## src/rtl/serial_mult_pkg.sv

```systemverilog
`default_nettype none
// ============================================================================
// Module   : serial_mult_pkg
// Brief    : Shared types and defaults for the serial multiplier arbiter.
// Revision : 1.0
// ============================================================================
package serial_mult_pkg;

    typedef enum logic [1:0] {
        IDLE = 2'd0,
        RUN  = 2'd1,
        DONE = 2'd2
    } state_t;

    localparam int DEFAULT_WIDTH = 8;
    localparam int DEFAULT_NREQ  = 2;

    // Requester ID width; a single requester still gets a 1-bit ID.
    function automatic int id_width(input int n);
        return (n > 1) ? $clog2(n) : 1;
    endfunction

endpackage
`default_nettype wire

```

## src/rtl/serial_mult_core.sv

```systemverilog
`default_nettype none
// ============================================================================
// Module   : serial_mult_core
// Brief    : Iterative unsigned shift-add multiplier datapath.
//            SERIAL_MULT_EARLY_EXIT_EN ends the run once remaining b is zero.
// Revision : 1.0
// ============================================================================
module serial_mult_core
    import serial_mult_pkg::*;
#(
    parameter int WIDTH = DEFAULT_WIDTH
) (
    input  logic                 clock,
    input  logic                 reset,
    input  logic                 i_start,
    input  logic                 i_step,
    input  logic [WIDTH-1:0]     i_a,
    input  logic [WIDTH-1:0]     i_b,
    output logic                 o_done,
    output logic [2*WIDTH-1:0]   o_prod_nxt
);

    localparam int c_CNT_W = (WIDTH > 1) ? $clog2(WIDTH) : 1;

    logic [WIDTH-1:0]   r_a;
    logic [WIDTH-1:0]   r_b;
    logic [2*WIDTH-1:0] r_acc;
    logic [c_CNT_W-1:0] r_cnt;
    logic [2*WIDTH-1:0] w_addend;

    assign w_addend   = r_b[0] ? ({{WIDTH{1'b0}}, r_a} << r_cnt) : '0;
    assign o_prod_nxt = r_acc + w_addend;

    // o_done flags the step currently in progress as the final one.
`ifdef SERIAL_MULT_EARLY_EXIT_EN
    assign o_done = ((r_b >> 1) == '0);
`else
    assign o_done = (r_cnt == c_CNT_W'(WIDTH - 1));
`endif

    always_ff @(posedge clock or negedge reset) begin
        if (!reset) begin
            r_a   <= '0;
            r_b   <= '0;
            r_acc <= '0;
            r_cnt <= '0;
        end else if (i_start) begin
            r_a   <= i_a;
            r_b   <= i_b;
            r_acc <= '0;
            r_cnt <= '0;
        end else if (i_step) begin
            r_acc <= o_prod_nxt;
            r_b   <= r_b >> 1;
            r_cnt <= r_cnt + 1'b1;
        end
    end

endmodule
`default_nettype wire

```

## src/rtl/serial_mult_arbiter.sv

```systemverilog
`default_nettype none
// ============================================================================
// Module   : serial_mult_arbiter
// Brief    : Round-robin front end sharing one serial multiplier between
//            NREQ requesters. Data-dependent latency: SERIAL_MULT_EARLY_EXIT_EN.
// Revision : 1.0
// ============================================================================
module serial_mult_arbiter
    import serial_mult_pkg::*;
#(
    parameter int NREQ  = DEFAULT_NREQ,
    parameter int WIDTH = DEFAULT_WIDTH
) (
    input  logic                        clock,
    input  logic                        reset,
    input  logic [NREQ-1:0]             req_valid,
    output logic [NREQ-1:0]             req_ready,
    input  logic [NREQ*WIDTH-1:0]       req_a,
    input  logic [NREQ*WIDTH-1:0]       req_b,
    input  logic                        abort,
    output logic                        rsp_valid,
    input  logic                        rsp_ready,
    output logic [id_width(NREQ)-1:0]   rsp_id,
    output logic [2*WIDTH-1:0]          rsp_prod,
    output logic                        aborted,
    output logic                        busy
);

    localparam int c_ID_W = id_width(NREQ);

    state_t              r_state;
    state_t              w_state_nxt;
    logic [c_ID_W-1:0]   r_ptr;
    logic [c_ID_W-1:0]   r_id;
    logic [2*WIDTH-1:0]  r_rsp_prod;
    logic                r_aborted;
    logic [c_ID_W-1:0]   w_grant;
    logic                w_found;
    logic                w_accept;
    logic                w_step;
    logic                w_done;
    logic [2*WIDTH-1:0]  w_prod_nxt;

    function automatic logic [c_ID_W-1:0] wrap_id(input int v);
        return c_ID_W'(v % NREQ);
    endfunction

    // First valid requester at or above the pointer, wrapping around.
    always_comb begin
        w_found = 1'b0;
        w_grant = '0;
        for (int k = 0; k < NREQ; k++) begin
            if (!w_found && req_valid[wrap_id(int'(r_ptr) + k)]) begin
                w_found = 1'b1;
                w_grant = wrap_id(int'(r_ptr) + k);
            end
        end
    end

    assign w_accept = (r_state == IDLE) && !abort && w_found;
    assign w_step   = (r_state == RUN) && !abort;

    always_comb begin
        req_ready = '0;
        if (w_accept) begin
            req_ready[w_grant] = 1'b1;
        end
    end

    always_comb begin
        w_state_nxt = r_state;
        rsp_valid   = 1'b0;
        busy        = 1'b1;
        unique case (r_state)
            IDLE: begin
                busy = 1'b0;
                if (w_accept) w_state_nxt = RUN;
            end
            RUN: begin
                if (abort)       w_state_nxt = IDLE;
                else if (w_done) w_state_nxt = DONE;
            end
            DONE: begin
                rsp_valid = 1'b1;
                if (abort || rsp_ready) w_state_nxt = IDLE;
            end
            default: begin
                busy        = 1'b0;
                w_state_nxt = IDLE;
            end
        endcase
    end

    always_ff @(posedge clock or negedge reset) begin
        if (!reset) begin
            r_state    <= IDLE;
            r_ptr      <= '0;
            r_id       <= '0;
            r_rsp_prod <= '0;
            r_aborted  <= 1'b0;
        end else begin
            r_state   <= w_state_nxt;
            r_aborted <= abort && (r_state != IDLE);
            if (w_accept) begin
                r_id  <= w_grant;
                r_ptr <= wrap_id(int'(w_grant) + 1);
            end
            // Abort wins over the final step and over a response handshake.
            if (abort && (r_state != IDLE)) begin
                r_rsp_prod <= '0;
            end else if (w_step && w_done) begin
                r_rsp_prod <= w_prod_nxt;
            end
        end
    end

    assign rsp_id   = r_id;
    assign rsp_prod = r_rsp_prod;
    assign aborted  = r_aborted;

    serial_mult_core #(
        .WIDTH (WIDTH)
    ) u_core (
        .clock      (clock),
        .reset      (reset),
        .i_start    (w_accept),
        .i_step     (w_step),
        .i_a        (req_a[w_grant*WIDTH +: WIDTH]),
        .i_b        (req_b[w_grant*WIDTH +: WIDTH]),
        .o_done     (w_done),
        .o_prod_nxt (w_prod_nxt)
    );

endmodule
`default_nettype wire

```

## config.mk

```make
export PLATFORM = ihp-sg13g2
export DESIGN_NAME = serial_mult_arbiter
export DESIGN_NICKNAME = d
export VERILOG_FILES = /design/src/rtl/serial_mult_pkg.sv /design/src/rtl/serial_mult_core.sv /design/src/rtl/serial_mult_arbiter.sv
export SDC_FILE = /design/constraint.sdc
export NUM_CORES = 1
export LEC_CHECK = 0
export BUFFER_PORTS_ARGS = -buffer_cell sg13g2_buf_2
export CAP_MARGIN = 5
export CORE_MARGIN = 18
export CORE_UTILIZATION = 55
export CTS_CLUSTER_DIAMETER = 40
export DETAILED_ROUTE_END_ITERATION = 8
export PLACE_DENSITY = 0.75
export SLEW_MARGIN = 20
export SYNTH_ARGS = -nofsm -noshare
export SYNTH_HDL_FRONTEND = slang
export SYNTH_SLANG_ARGS = --single-unit
```

## constraint.sdc

```tcl
create_clock -name clock -period 3.03 [get_ports clock]
set_clock_uncertainty 0.2 [all_clocks]
set_input_delay 0.303 -clock clock [delete_from_list [all_inputs] [get_ports clock]]
set_output_delay 0.303 -clock clock [all_outputs]
set_load 0.1 [all_outputs]
```

# ---- Word-level counts from Yosys, hierarchy flattened
# Index checks and enable logic that the tools add are counted.
# W data, S select, Z words.
dict set report op_classes {
  add_sub_neg 4
  n_lt_le_gt_ge 4
  eq_ne 6
  shifts 3
  muxes 27
  reduce_logical 16
}
# operator n
set ops {}
lappend ops {{$mux W16} 5}
lappend ops {{$shiftx A16 B5 Y8} 2}
lappend ops {{$add A16 B16 Y16} 1}
lappend ops {{$mux W8} 2}
lappend ops {{$shl A8 B3 Y16} 1}
lappend ops {{$mux W1} 11}
lappend ops {{$mux W2} 5}
lappend ops {{$logic_and A1 B1 Y1} 7}
lappend ops {{$lt A1 B2 Y1 const B} 3}
lappend ops {{$mux W3} 2}
lappend ops {{$pmux W2 S3} 1}
lappend ops {{$reduce_bool A2 Y1} 3}
lappend ops {{$add A3 B1 Y3 const B} 1}
lappend ops {{$eq A3 B3 Y1 const B} 1}
lappend ops {{$ne A3 B3 Y1 const B} 1}
lappend ops {{$reduce_and A3 Y1} 1}
lappend ops {{$add A1 B1 Y1 const B} 2}
lappend ops {{$eq A2 B1 Y1 const B} 1}
lappend ops {{$eq A2 B2 Y1 const B} 1}
lappend ops {{$logic_not A1 Y1} 2}
lappend ops {{$logic_not A2 Y1} 1}
lappend ops {{$ne A2 B1 Y1 const B} 1}
lappend ops {{$ne A2 B2 Y1 const B} 1}
lappend ops {{$reduce_or A2 Y1} 1}
lappend ops {{other kinds (3)} 3}
dict set report totals {
  register_bits 56
  inputBits 38
  output_inout_bits 22
  wordCells 69
}

# ---- Longest topological paths before layout
# Gate-level depths: netlist of the first run.
dict set report logic_depth {
  word_depth 11
  ltp_mapped 16
  mapped_depth_nobuf 12
}

# ---- Modules after synthesis
# From an unflattened synthesis of the first run, not the netlist that was laid out.
dict set report hier_totals {
  hier_cells 458
  hier_area_um2 7094.1
}
# mod instances cells_each area_each_um2 seq_area_each_um2
set modules_own_cells {}
lappend modules_own_cells {serial_mult_core 1 340 4993.0 1714.6}
lappend modules_own_cells {serial_mult_arbiter 1 118 2101.1 1028.8}

# ---- Worst setup path after synthesis of the first run
# No wires, ideal clock.
dict set report synth_path {
  path_kind {reg-to-reg}
  startpoint {register u_core.r_cnt[2]}
  endpoint {register r_rsp_prod[14] (netlist: rsp_prod[14])}
  setup_ps 124
  arrival_time_ps 2005
  required_ps 2706
  path_slack_ps 701
  path_stages_with_launch 16
  n_path_buf 3
  period_less_slack_ps 2329
  path_cell_list {dfrbpq_1 > buf_16 > buf_16 > mux2_2 > mux4_1 > and2_1 > a221oi_1 > nand4_1 > a221oi_1 > or4_1 > nand3_1 > buf_4 > and2_1 > a221oi_1 > a21oi_1 > or4_1}
}
dict set report synth_between {
  elab_chain_len 5
  elab_cells_between_ends 8
  cone_classes {add/sub (1); eq/ne (1); shift (1); mux (3); reduce/logical (2)}
}
# item line_no
set synth_lines {}
lappend synth_lines {{start: declaration} serial_mult_core.sv:28} ;# logic [c_CNT_W-1:0] r_cnt;
lappend synth_lines {{start signal: assignment} serial_mult_core.sv:55} ;# r_cnt <= r_cnt + 1'b1;
lappend synth_lines {{$shl A8 B3 Y16} serial_mult_core.sv:31} ;# assign w_addend = r_b[0] ? ({{WIDTH{1'b0}}, r_a} << r_cnt) : '0;
lappend synth_lines {{$mux W16} serial_mult_core.sv:31}
lappend synth_lines {{$add A16 B16 Y16} serial_mult_core.sv:32} ;# assign o_prod_nxt = r_acc + w_addend;
lappend synth_lines {{$mux W16} serial_mult_arbiter.sv:111} ;# end else if (w_step && w_done) begin
lappend synth_lines {{$mux W16} serial_mult_arbiter.sv:109} ;# if (abort && (r_state != IDLE)) begin
lappend synth_lines {{end signal: assignment} serial_mult_arbiter.sv:112} ;# r_rsp_prod <= w_prod_nxt;
lappend synth_lines {{end: declaration} serial_mult_arbiter.sv:35} ;# logic [2*WIDTH-1:0] r_rsp_prod;
# Parallel ways exist; a longest one is shown, timed or not. The select of a mux whose other input is x is not followed.
# A chain may end at the register's enable or synchronous reset.

# ---- Final worst setup path of the first run
# Ends and elaborated chain as after synthesis.

==> summary.txt, run 1 <==
Routed wire per std cell: 23.1 um
clock buffer depth: 2
layout net count: 598
Least-Margin Pin Slew: 0.458 ns
hold depth: 4
Tmin final: 2.81 ns
hold buffers post-CTS: 0
# Post-CTS Setup Buffers: 0
pwr/cell area: 313 nW/um2
commonest non-fill, non-tap cell in the layout: buf_2
CP startpoint kind: flop
Synth Register Bits: 56
Max Fclk: 355 MHz
Post-Syn Nets: 530
core box area: 13200 um2
Fin Setup TNS: 0 ns
Seq/Total Area, Yosys: 36.7%
pins over their fanout limit: 0
PortBufs: 59
Final Hold Vio Count: 0
WHS Endpoint: r_state[1]$_DFFE_PN0P_
Die H: 153 um
Largest delay share family, worst path: simple AND/OR/NAND/NOR gates
Worst EP required: 2.95 ns
vias in the first global route: 3624
initial antenna violation count: 0
vias after detailed routing: 3589
routability congestion estimate: 0.539
DR vias/cell: 6.43
RSZ-0062 raised after global routing: false
HP Class: in -> reg
Reg2Reg Depth: 14
first-pass GRT wire length: 21.6 mm
Reg clk slew, reported paths: 0.05 ns
CTS buffer count: 9
reg2reg start: u_core.r_cnt[2]$_DFFE_PN0P_
Static Leak: 367 nW
Tcrit/Tclk final: 92.8%
Die ar.: 23300 um2
Slew Viols, Final: 0
most used cell, CP: a221oi_1
run status: finished clean
Hold Path Origin: rsp_ready
Layout area overhead: 5.39%
Final Setup Violations: 0
CP Buf/Inv Count: 2
Mapped Avg Cell Area: 15.2 um2
Reg2Reg Capture Point: rsp_prod[14]$_DFFE_PN0P_
Worst-Skew Late Latency: 0.24 ns
placed cell count: 549
GRT Total Usage: 7.74%
yosys warns: 1
Slew HR: 81.7%
Post-Route WL: 12.9 mm
# DRC: 0
most frequent cells in the layout: buf_2, dfrbpq_1, o21ai_1
Max stage delay on crit path: 0.29 ns
CTS root buffer: buf_4
crit end category: flop
Final Util: 59.8%
main flop type after synthesis: dfrbpq_1
clock sinks: 56
DRT iter0 DRCs: 216
IO Pins: 60
sequence of cells on the critical path: buf_2 -> mux2_2 -> mux4_1 -> and2_1 -> a221oi_1 -> nand4_1 -> a221oi_1 -> or4_1 -> nand3_1 -> buf_1 -> nor4_1 -> a221oi_1 -> a21oi_1 -> or4_1
max cap viols: 0
H-tree depth: 3
Mapped Area: 7480 um2
TritonCTS clock tree: built
n_diodes: 0
Setup CP Type: reg -> reg
Crit path arrival time: 2.74 ns
initial core utilization: 56.7%
Synth Instances: 492
Reg2Reg Setup Slack: 0.22 ns
worst vdd ir: 4.02 mV
Finished Layout Cells: 558
Die X: 153 um
grt ovf: 0
row count: 30
Tap Cells: 0
Max Fanout on Critical Path: 8
final antenna-violating net count: 0
DP HPWL: 10.5 mm
library cells used by synthesis: 35
share of layout cells above drive strength 1: 15.2%
Max stage delay cell, worst path: dfrbpq_1
largest net degree at the start of global routing: 9
First-pass DRT Iterations: 4
CTS resizes: 0
[worst max path at each step]
| stage | startpoint | slack, ns | to | depth (start not counted) |
|---|---|---|---|---|
| final | u_core.r_cnt[2]$_DFFE_PN0P_ | 0.22 | rsp_prod[14]$_DFFE_PN0P_ | 14 |
| after global routing | u_core.r_cnt[2]$_DFFE_PN0P_ | 0.02 | u_core.r_acc[13]$_DFFE_PN0P_ | 14 |
| after CTS | u_core.r_cnt[2]$_DFFE_PN0P_ | 0.28 | rsp_prod[14]$_DFFE_PN0P_ | 14 |
| after detailed placement | u_core.r_cnt[2]$_DFFE_PN0P_ | 0.29 | rsp_prod[14]$_DFFE_PN0P_ | 13 |
| after global placement | u_core.r_cnt[2]$_DFFE_PN0P_ | 0.39 | rsp_prod[14]$_DFFE_PN0P_ | 13 |
| after floorplan | u_core.r_cnt[2]$_DFFE_PN0P_ | 0.70 | rsp_prod[14]$_DFFE_PN0P_ | 15 |
[sequential cells by signal, indices dropped and copies added, names as in the netlist]
signal / count
rsp_prod: 16
r_ptr: 1
aborted: 1
rsp_id: 1
r_state: 2
u_core.r_a: 8
u_core.r_acc: 16
u_core.r_cnt: 3
u_core.r_b: 8
[synthesized netlist by cell type (all sizes together), types with 8 or more instances]
library cell,n,area (um2)
a21oi,35,323
a221oi,9,131
a22oi,9,97.6
and2,27,245
and3,8,102
buf,43,566
dfrbpq,56,2740
inv,18,107
mux2,38,700
nand2,38,276
nand3,38,345
nand4,8,87.1
nor2,35,258
nor2b,13,118
o21ai,55,499
xnor2,24,348
[area by class of cell]
| class | instances | area, um2 |
|---|---|---|
| repair buffers | 100 | 838 |
| multi-input cells | 375 | 4060 |
| inverters | 18 | 107 |
| fillers | 727 | 5290 |
| clock buffers | 9 | 131 |
| flip-flops and latches | 56 | 2740 |
[worst register-to-register path: stages (launching register included)]
cell and delay, ns:
dfrbpq_1 0.29, buf_2 0.18, mux2_2 0.21, mux4_1 0.23, and2_1 0.10, a221oi_1 0.09
nand4_1 0.17, a221oi_1 0.26, or4_1 0.19, nand3_1 0.20, buf_1 0.17, nor4_1 0.16
a221oi_1 0.08, a21oi_1 0.08, or4_1 0.10
[where the power goes]
group | internal (W) | switching [W]
clock network | 0.000110 | 0.000156
logic | 0.000403 | 0.000499
registers | 0.00118 | 0.000115
[logic make-up after synthesis]
logic type                synth area share [%]
muxes                                     11.4
and+or+nand+nor                           22.8
xor gates and xnor gates                  4.85
buffers and inverters                     9.01
DFF                                       36.7
AOI/OAI and AO/OA                         15.2
[through the flow]
| step | power (W) | hold slack [ns] | worst slack, ns | cell area, um2 |
|---|---|---|---|---|
| after floorplan | 0.00208 | 0.0656 | 0.701 | 7480 |
| after global placement | 0.00217 | 0.0741 | 0.386 | 7750 |
| after detailed placement | 0.00220 | 0.0788 | 0.290 | 7750 |
| after CTS | 0.00246 | 0.0624 | 0.279 | 7880 |
| after global routing | 0.00261 | 0.0657 | 0.0151 | 7880 |
| final | 0.00247 | 0.0724 | 0.217 | 7880 |
[metal layers]
| layer | track usage (%) | wire length, um | up-vias |
|---|---|---|---|
| Metal5 | 0 | 0 | - |
| Metal4 | 0.177 | 333 | 0 |
| Metal3 | 12.8 | 6140 | 78 |
| Metal2 | 18.6 | 6410 | 1612 |
| Metal1 | - | - | 1899 |
Power figures use the tool's default switching activity.
==> inputs of run 2 (changes only) <==
- GPL_TIMING_DRIVEN: not set -> 0
==> run 2 against run 1 <==
Global-route usage grew 0.96 points. Largest power group unchanged. Largest cell class unchanged. Worst setup slack worse by 0.056 ns. Die area stayed put. Critical path depth up 4. Sequential cell count stayed put. Via count is 6.0% higher. Cell count increased by 7.2%. First-iteration DRC count shrank 20%. Clock power about the same. Worst hold slack got worse by 0.0049 ns.
==> summary.txt, run 2 (same netlist as run 1, synthesis figures left out) <==
Die H: 153 um (unchanged)
Worst-Skew Late Latency: 0.23 ns (about the same)
GRT Total Usage: 8.70% (+0.96 points)
commonest non-fill, non-tap cell in the layout: buf_2
initial core utilization: 56.7% (unchanged)
vias after detailed routing: 3806 (+6.0%)
initial antenna violation count: 0 (unchanged)
Slew HR: 87.7% (+5.9 points)
grt ovf: 0 (unchanged)
Tmin final: 2.87 ns (+0.0555 ns)
area occupied by multi-input gates: 4060 um2 (+0.13%)
Max Fclk: 349 MHz (-1.9%)
Final Setup Violations: 0 (unchanged)
Min Hold Slack: 0.0675 ns (-0.00488 ns)
run status: finished clean
largest net degree at the start of global routing: 9 (unchanged)
share of layout cells above drive strength 1: 17.7% (+2.5 points)
Metal4 Usage GRT: 0.0196% (-0.16 points)
pwr/cell area: 306 nW/um2 (-2.3%)
final antenna-violating net count: 0 (unchanged)
global routing usage on Metal3: 13.6% (+0.79 points)
Setup CP Type: reg -> reg
Post-Route WL: 14.7 mm (+14%)
n_diodes: 0 (unchanged)
routability congestion estimate: 0.540 (+0.30%)
Tcrit/Tclk final: 94.7% (+1.8 points)
Fill cells: 703 (-3.3%)
Worst EP required: 2.94 ns (about the same)
TritonCTS clock tree: built
clock sinks: 56 (unchanged)
# DRC: 0 (unchanged)
DRT iter0 DRCs: 173 (-20%)
HP Class: in -> reg
First-pass DRT Iterations: 4 (unchanged)
core box area: 13200 um2 (unchanged)
Slew Viols, Final: 0 (unchanged)
hold buffers post-CTS: 0 (unchanged)
most frequent cells in the layout: buf_2, buf_1, dfrbpq_1
CTS root buffer: buf_4
H-tree depth: 3 (unchanged)
grt Metal2 use: 22.2% (+3.6 points)
Layout area overhead: 12.7%
Static Leak: 345 nW (-6.1%)
worst vdd ir: 19.6 mV (+390%)
Tap Cells: 0 (unchanged)
CTS buffer count: 9 (unchanged)
Max Fanout on Critical Path: 8 (unchanged)
most congested layer reported by global routing: Metal2
vias in the first global route: 3799 (+4.8%)
Max stage delay on crit path: 0.23 ns (-0.06 ns)
PortBufs: 59 (unchanged)
row count: 30 (unchanged)
DR vias/cell: 6.36 (-1.0%)
crit end category: flop
layout net count: 638 (+6.7%)
sequence of cells on the critical path: buf_8 -> buf_8 -> buf_1 -> nor2_1 -> a22oi_1 -> nand4_1 -> a221oi_1 -> nand2b_1 -> a221oi_1 -> buf_2 -> or4_1 -> nand3_1 -> buf_4 -> buf_1 -> mux2_2 -> a22oi_1 -> a21oi_1 -> or4_1
Fin Setup TNS: 0 ns (unchanged)
Least-Margin Pin Slew: 0.309 ns (-0.149 ns)
Register Area: 2740 um2 (unchanged)
Final Hold Vio Count: 0 (unchanged)
DP HPWL: 12.0 mm (+15%)
clock buffer depth: 2 (unchanged)
Max stage delay cell, worst path: a221oi_1
Die ar.: 23300 um2 (unchanged)
IO Pins: 60 (unchanged)
pins over their fanout limit: 0 (unchanged)
RSZ-0062 raised after global routing: false
Routed wire per std cell: 24.6 um (+6.7%)
CP startpoint kind: flop
Die X: 153 um (unchanged)
max cap viols: 0 (unchanged)
first-pass GRT wire length: 23.9 mm (+11%)
Reg clk slew, reported paths: 0.05 ns (about the same)
Crit path arrival time: 2.78 ns (+0.04 ns)
-- run 2: layer usage --
metal | part of all wire (%) | vias to the layer above | wire length [um]
Metal5 | 0.20 | - | 29
Metal3 | 45 | 107 | 6650
Metal4 | 3.5 | 3 | 515
Metal1 | - | 1980 | -
Metal2 | 51 | 1716 | 7540
-- run 2: layout make-up --
class                   instances  share of cell area, %
plain buffers                  43                   6.72
clock buffers                   9                   1.55
inverters                      18                   1.27
multi-input cells             375                   48.2
flip-flops and latches         56                   32.6
repair buffers                 97                   9.69
-- run 2: path summary, 6_finish.rpt --
| kind | startpoint | endpoint | slack, ns | cells after the start |
|---|---|---|---|---|
| max in group asynchronous | reset | rsp_prod[5]$_DFFE_PN0P_ | 1.87 | 4 |
| min in group asynchronous | reset | u_core.r_acc[14]$_DFFE_PN0P_ | 0.21 | 2 |
| setup reg to reg | u_core.r_cnt[0]$_DFFE_PN0P_ | rsp_prod[14]$_DFFE_PN0P_ | 0.16 | 18 |
| setup / recovery | u_core.r_cnt[0]$_DFFE_PN0P_ | rsp_prod[14]$_DFFE_PN0P_ | 0.16 | 18 |
| hold / removal | rsp_ready | r_state[1]$_DFFE_PN0P_ | 0.07 | 4 |
| hold reg to reg | rsp_prod[1]$_DFFE_PN0P_ | rsp_prod[1]$_DFFE_PN0P_ | 0.09 | 2 |
-- run 2: worst max-delay path, delay by kind of cell (launching register included) --
family,cells,cell delay (ns)
simple gates,6,0.78
buf+inv,6,0.71
compound gates,5,0.65
mux,1,0.22
flops,1,0.20
-- run 2: power breakdown --
| group | total, W | switching, W | internal (W) |
|---|---|---|---|
| clock | 0.000263 | 0.000153 | 0.000110 |
| combinational | 0.00106 | 0.000566 | 0.000491 |
| sequential | 0.00126 | 0.0000767 | 0.00118 |
-- run 2: stage by stage --
stage,setup WS [ns],total power (W),instances,cell area (um2),utilization [%]
floorplan,0.701,0.00208,492,7480,-
global placement,0.423,0.00226,551,8010,60.8
detailed placement,0.0674,0.00232,587,8270,62.8
CTS,0.0492,0.00258,596,8400,63.8
global route,0.00630,0.00271,598,8430,64.0
finish,0.161,0.00258,598,8430,64.0
-- run 2: repair_timing --
item,4_1_cts,5_1_grt
setup buffers,0,2
hold endpoints to repair,0,0
resized for setup,0,3
setup endpoints to repair,0,6
==> inputs of run 3 (changes only) <==
--- a/config.mk
+++ b/config.mk
@@ -13,5 +13,5 @@
 export DETAILED_ROUTE_END_ITERATION = 8
 export GPL_TIMING_DRIVEN = 0
-export PLACE_DENSITY = 0.75
+export PLACE_DENSITY = 0.77
 export SLEW_MARGIN = 20
 export SYNTH_ARGS = -nofsm -noshare
==> constraint.sdc (replaced) <==
create_clock -name clock -period 3.03 [get_ports clock]
set_clock_uncertainty 0.2 [all_clocks]
set_input_delay 0.606 -clock clock [delete_from_list [all_inputs] [get_ports clock]]
set_output_delay 0.606 -clock clock [all_outputs]
set_load 0.1 [all_outputs]
==> run 3 against run 2 <==
Clock power increased by 2%. Critical path depth unchanged. Sequential cell count unchanged. Total power increased by 0.44%. Final area increased by 0.13%. First-iteration DRC count increased by 74%. Count of clock-buffer cells in the layout unchanged. Register-to-register slack improved by 0.08 ns. Sequential power about the same. Critical path type unchanged.
==> summary.txt, run 3 (same netlist as run 1, synthesis figures left out) <==
top sig layer: Metal5
Tap Cells: 0 (unchanged)
max cap viols: 0 (unchanged)
grt ovf: 0 (unchanged)
TritonCTS clock tree: built
Reg2Reg Capture Point: rsp_prod[14]$_DFFE_PN0P_
Reg clk slew, reported paths: 0.05 ns (about the same)
Worst Setup SP: u_core.r_cnt[2]$_DFFE_PN0P_
hold depth: 2 (-2)
Final Hold Vio Count: 0 (unchanged)
core box area: 13200 um2 (unchanged)
hold buffers post-CTS: 0 (unchanged)
Fin Setup TNS: 0 ns (unchanged)
Worst EP required: 2.95 ns (about the same)
Min Hold Slack: 0.0891 ns (+0.0215 ns)
pwr/cell area: 307 nW/um2 (+0.31%)
Die H: 153 um (unchanged)
run status: finished clean
clock buffer depth: 2 (unchanged)
H-tree depth: 3 (unchanged)
IO Pins: 60 (unchanged)
pins over their fanout limit: 0 (unchanged)
RSZ-0062 raised after global routing: false
vias after detailed routing: 3838 (+0.84%)
# DRC: 0 (unchanged)
WHS Endpoint: rsp_prod[8]$_DFFE_PN0P_
layout net count: 640 (+0.31%)
Die ar.: 23300 um2 (unchanged)
DR vias/cell: 6.40 (+0.50%)
crit end category: flop
Max Fanout on Critical Path: 8 (unchanged)
final antenna-violating net count: 0 (unchanged)
GRT Total Usage: 8.73% (+0.030 points)
Finished Layout Cells: 600 (+0.33%)
largest net degree at the start of global routing: 9 (unchanged)
Routed wire per std cell: 24.7 um (+0.13%)
Setup CP Type: reg -> reg
Tcrit/Tclk final: 92.0% (-2.7 points)
routability congestion estimate: 0.517 (-4.3%)
Metal2 wire length: 7.21 mm (-4.3%)
clock sinks: 56 (unchanged)
commonest non-fill, non-tap cell in the layout: buf_2
CP startpoint kind: flop
Static Leak: 345 nW (+0.17%)
HP Class: reg -> reg
worst vdd ir: 4.17 mV (-79%)
Metal3 wire len: 6.69 mm (+0.54%)
Tmin final: 2.79 ns (-0.0803 ns)
Slew HR: 86.6% (-1.1 points)
Crit path arrival time: 2.71 ns (-0.07 ns)
placed cell count: 587 (unchanged)
initial core utilization: 56.7% (unchanged)
Die X: 153 um (unchanged)
Final Setup Violations: 0 (unchanged)
reg2reg start: u_core.r_cnt[2]$_DFFE_PN0P_
n_diodes: 0 (unchanged)
CTS buffer count: 9 (unchanged)
initial antenna violation count: 0 (unchanged)
Least-Margin Pin Slew: 0.336 ns (+0.0271 ns)
PortBufs: 59 (unchanged)
Max Fclk: 359 MHz (+2.9%)
Hold Path Origin: rsp_prod[8]$_DFFE_PN0P_
Metal4 routed WL: 845 um (+64%)
Reg2Reg Depth: 18 (unchanged)
Post-Route WL: 14.8 mm (+0.46%)
DRT iter0 DRCs: 301 (+74%)
Slew Viols, Final: 0 (unchanged)
share of layout cells above drive strength 1: 17.7% (-0.059 points)
Layout area overhead: 12.9%
first-pass GRT wire length: 24.0 mm (+0.64%)
most frequent cells in the layout: buf_2, buf_1, dfrbpq_1
Reg2Reg Setup Slack: 0.24 ns (+0.08 ns)
Worst-Skew Late Latency: 0.23 ns (about the same)
row count: 30 (unchanged)
vias in the first global route: 3823 (+0.63%)
DP HPWL: 11.9 mm (-0.88%)
CTS root buffer: buf_4
First-pass DRT Iterations: 4 (unchanged)
Pwr Total: 0.00259 W (+0.44%)
==> run 3: final cells by class <==
type	instances	area (um2)
multi-input cells	375	4060
fillers	691	4730
flip-flops and latches	56	2740
clock buffers	9	131
repair buffers	99	833
inverters	18	107
plain buffers	43	566
==> run 3: stage by stage <==
stage | setup WS, ns | util [%] | instance area [um2]
final | 0.242 | 64.1 | 8440
after global routing | 0.0457 | 64.1 | 8440
after CTS | 0.00583 | 63.8 | 8400
after detailed placement | 0.0151 | 62.8 | 8270
after global placement | 0.434 | 60.8 | 8010
after floorplan | 0.400 | - | 7480
==> run 3: worst max path at each step <==
stage | endpoint | cells after the start
after floorplan | req_ready[0] | 5
after global placement | rsp_prod[14]$_DFFE_PN0P_ | 15
after detailed placement | rsp_prod[14]$_DFFE_PN0P_ | 17
after CTS | rsp_prod[14]$_DFFE_PN0P_ | 17
after global routing | rsp_prod[14]$_DFFE_PN0P_ | 18
final | rsp_prod[14]$_DFFE_PN0P_ | 18
==> run 3: worst max-delay path, stage by stage, from the launching register on <==
cell	delay (ns)
dfrbpq_1	0.22
buf_16	0.09
buf_16	0.06
buf_2	0.12
mux2_2	0.21
mux4_1	0.23
and2_1	0.10
a221oi_1	0.10
nand4_1	0.19
a221oi_1	0.13
buf_2	0.13
or4_1	0.10
nand3_1	0.08
buf_4	0.09
buf_2	0.11
and2_1	0.10
a221oi_1	0.15
a21oi_1	0.09
or4_1	0.16
==> run 3: timing repair <==
action,4_1_cts,5_1_grt
setup buffers,0,4
setup endpoints to repair,0,6
resized for setup,0,3
==> run 3: per-layer routing <==
metal   vias to the layer above  GRT usage, %
Metal5                        -             0
Metal4                        4             0
Metal3                      124          14.0
Metal2                     1723          21.9
Metal1                     1987             -
==> run 3: power by group <==
part / internal [W] / switching [W]
combinational: 0.000498 / 0.000567
sequential: 0.00118 / 0.0000757
clock: 0.000110 / 0.000156
total: 0.00179 / 0.000799
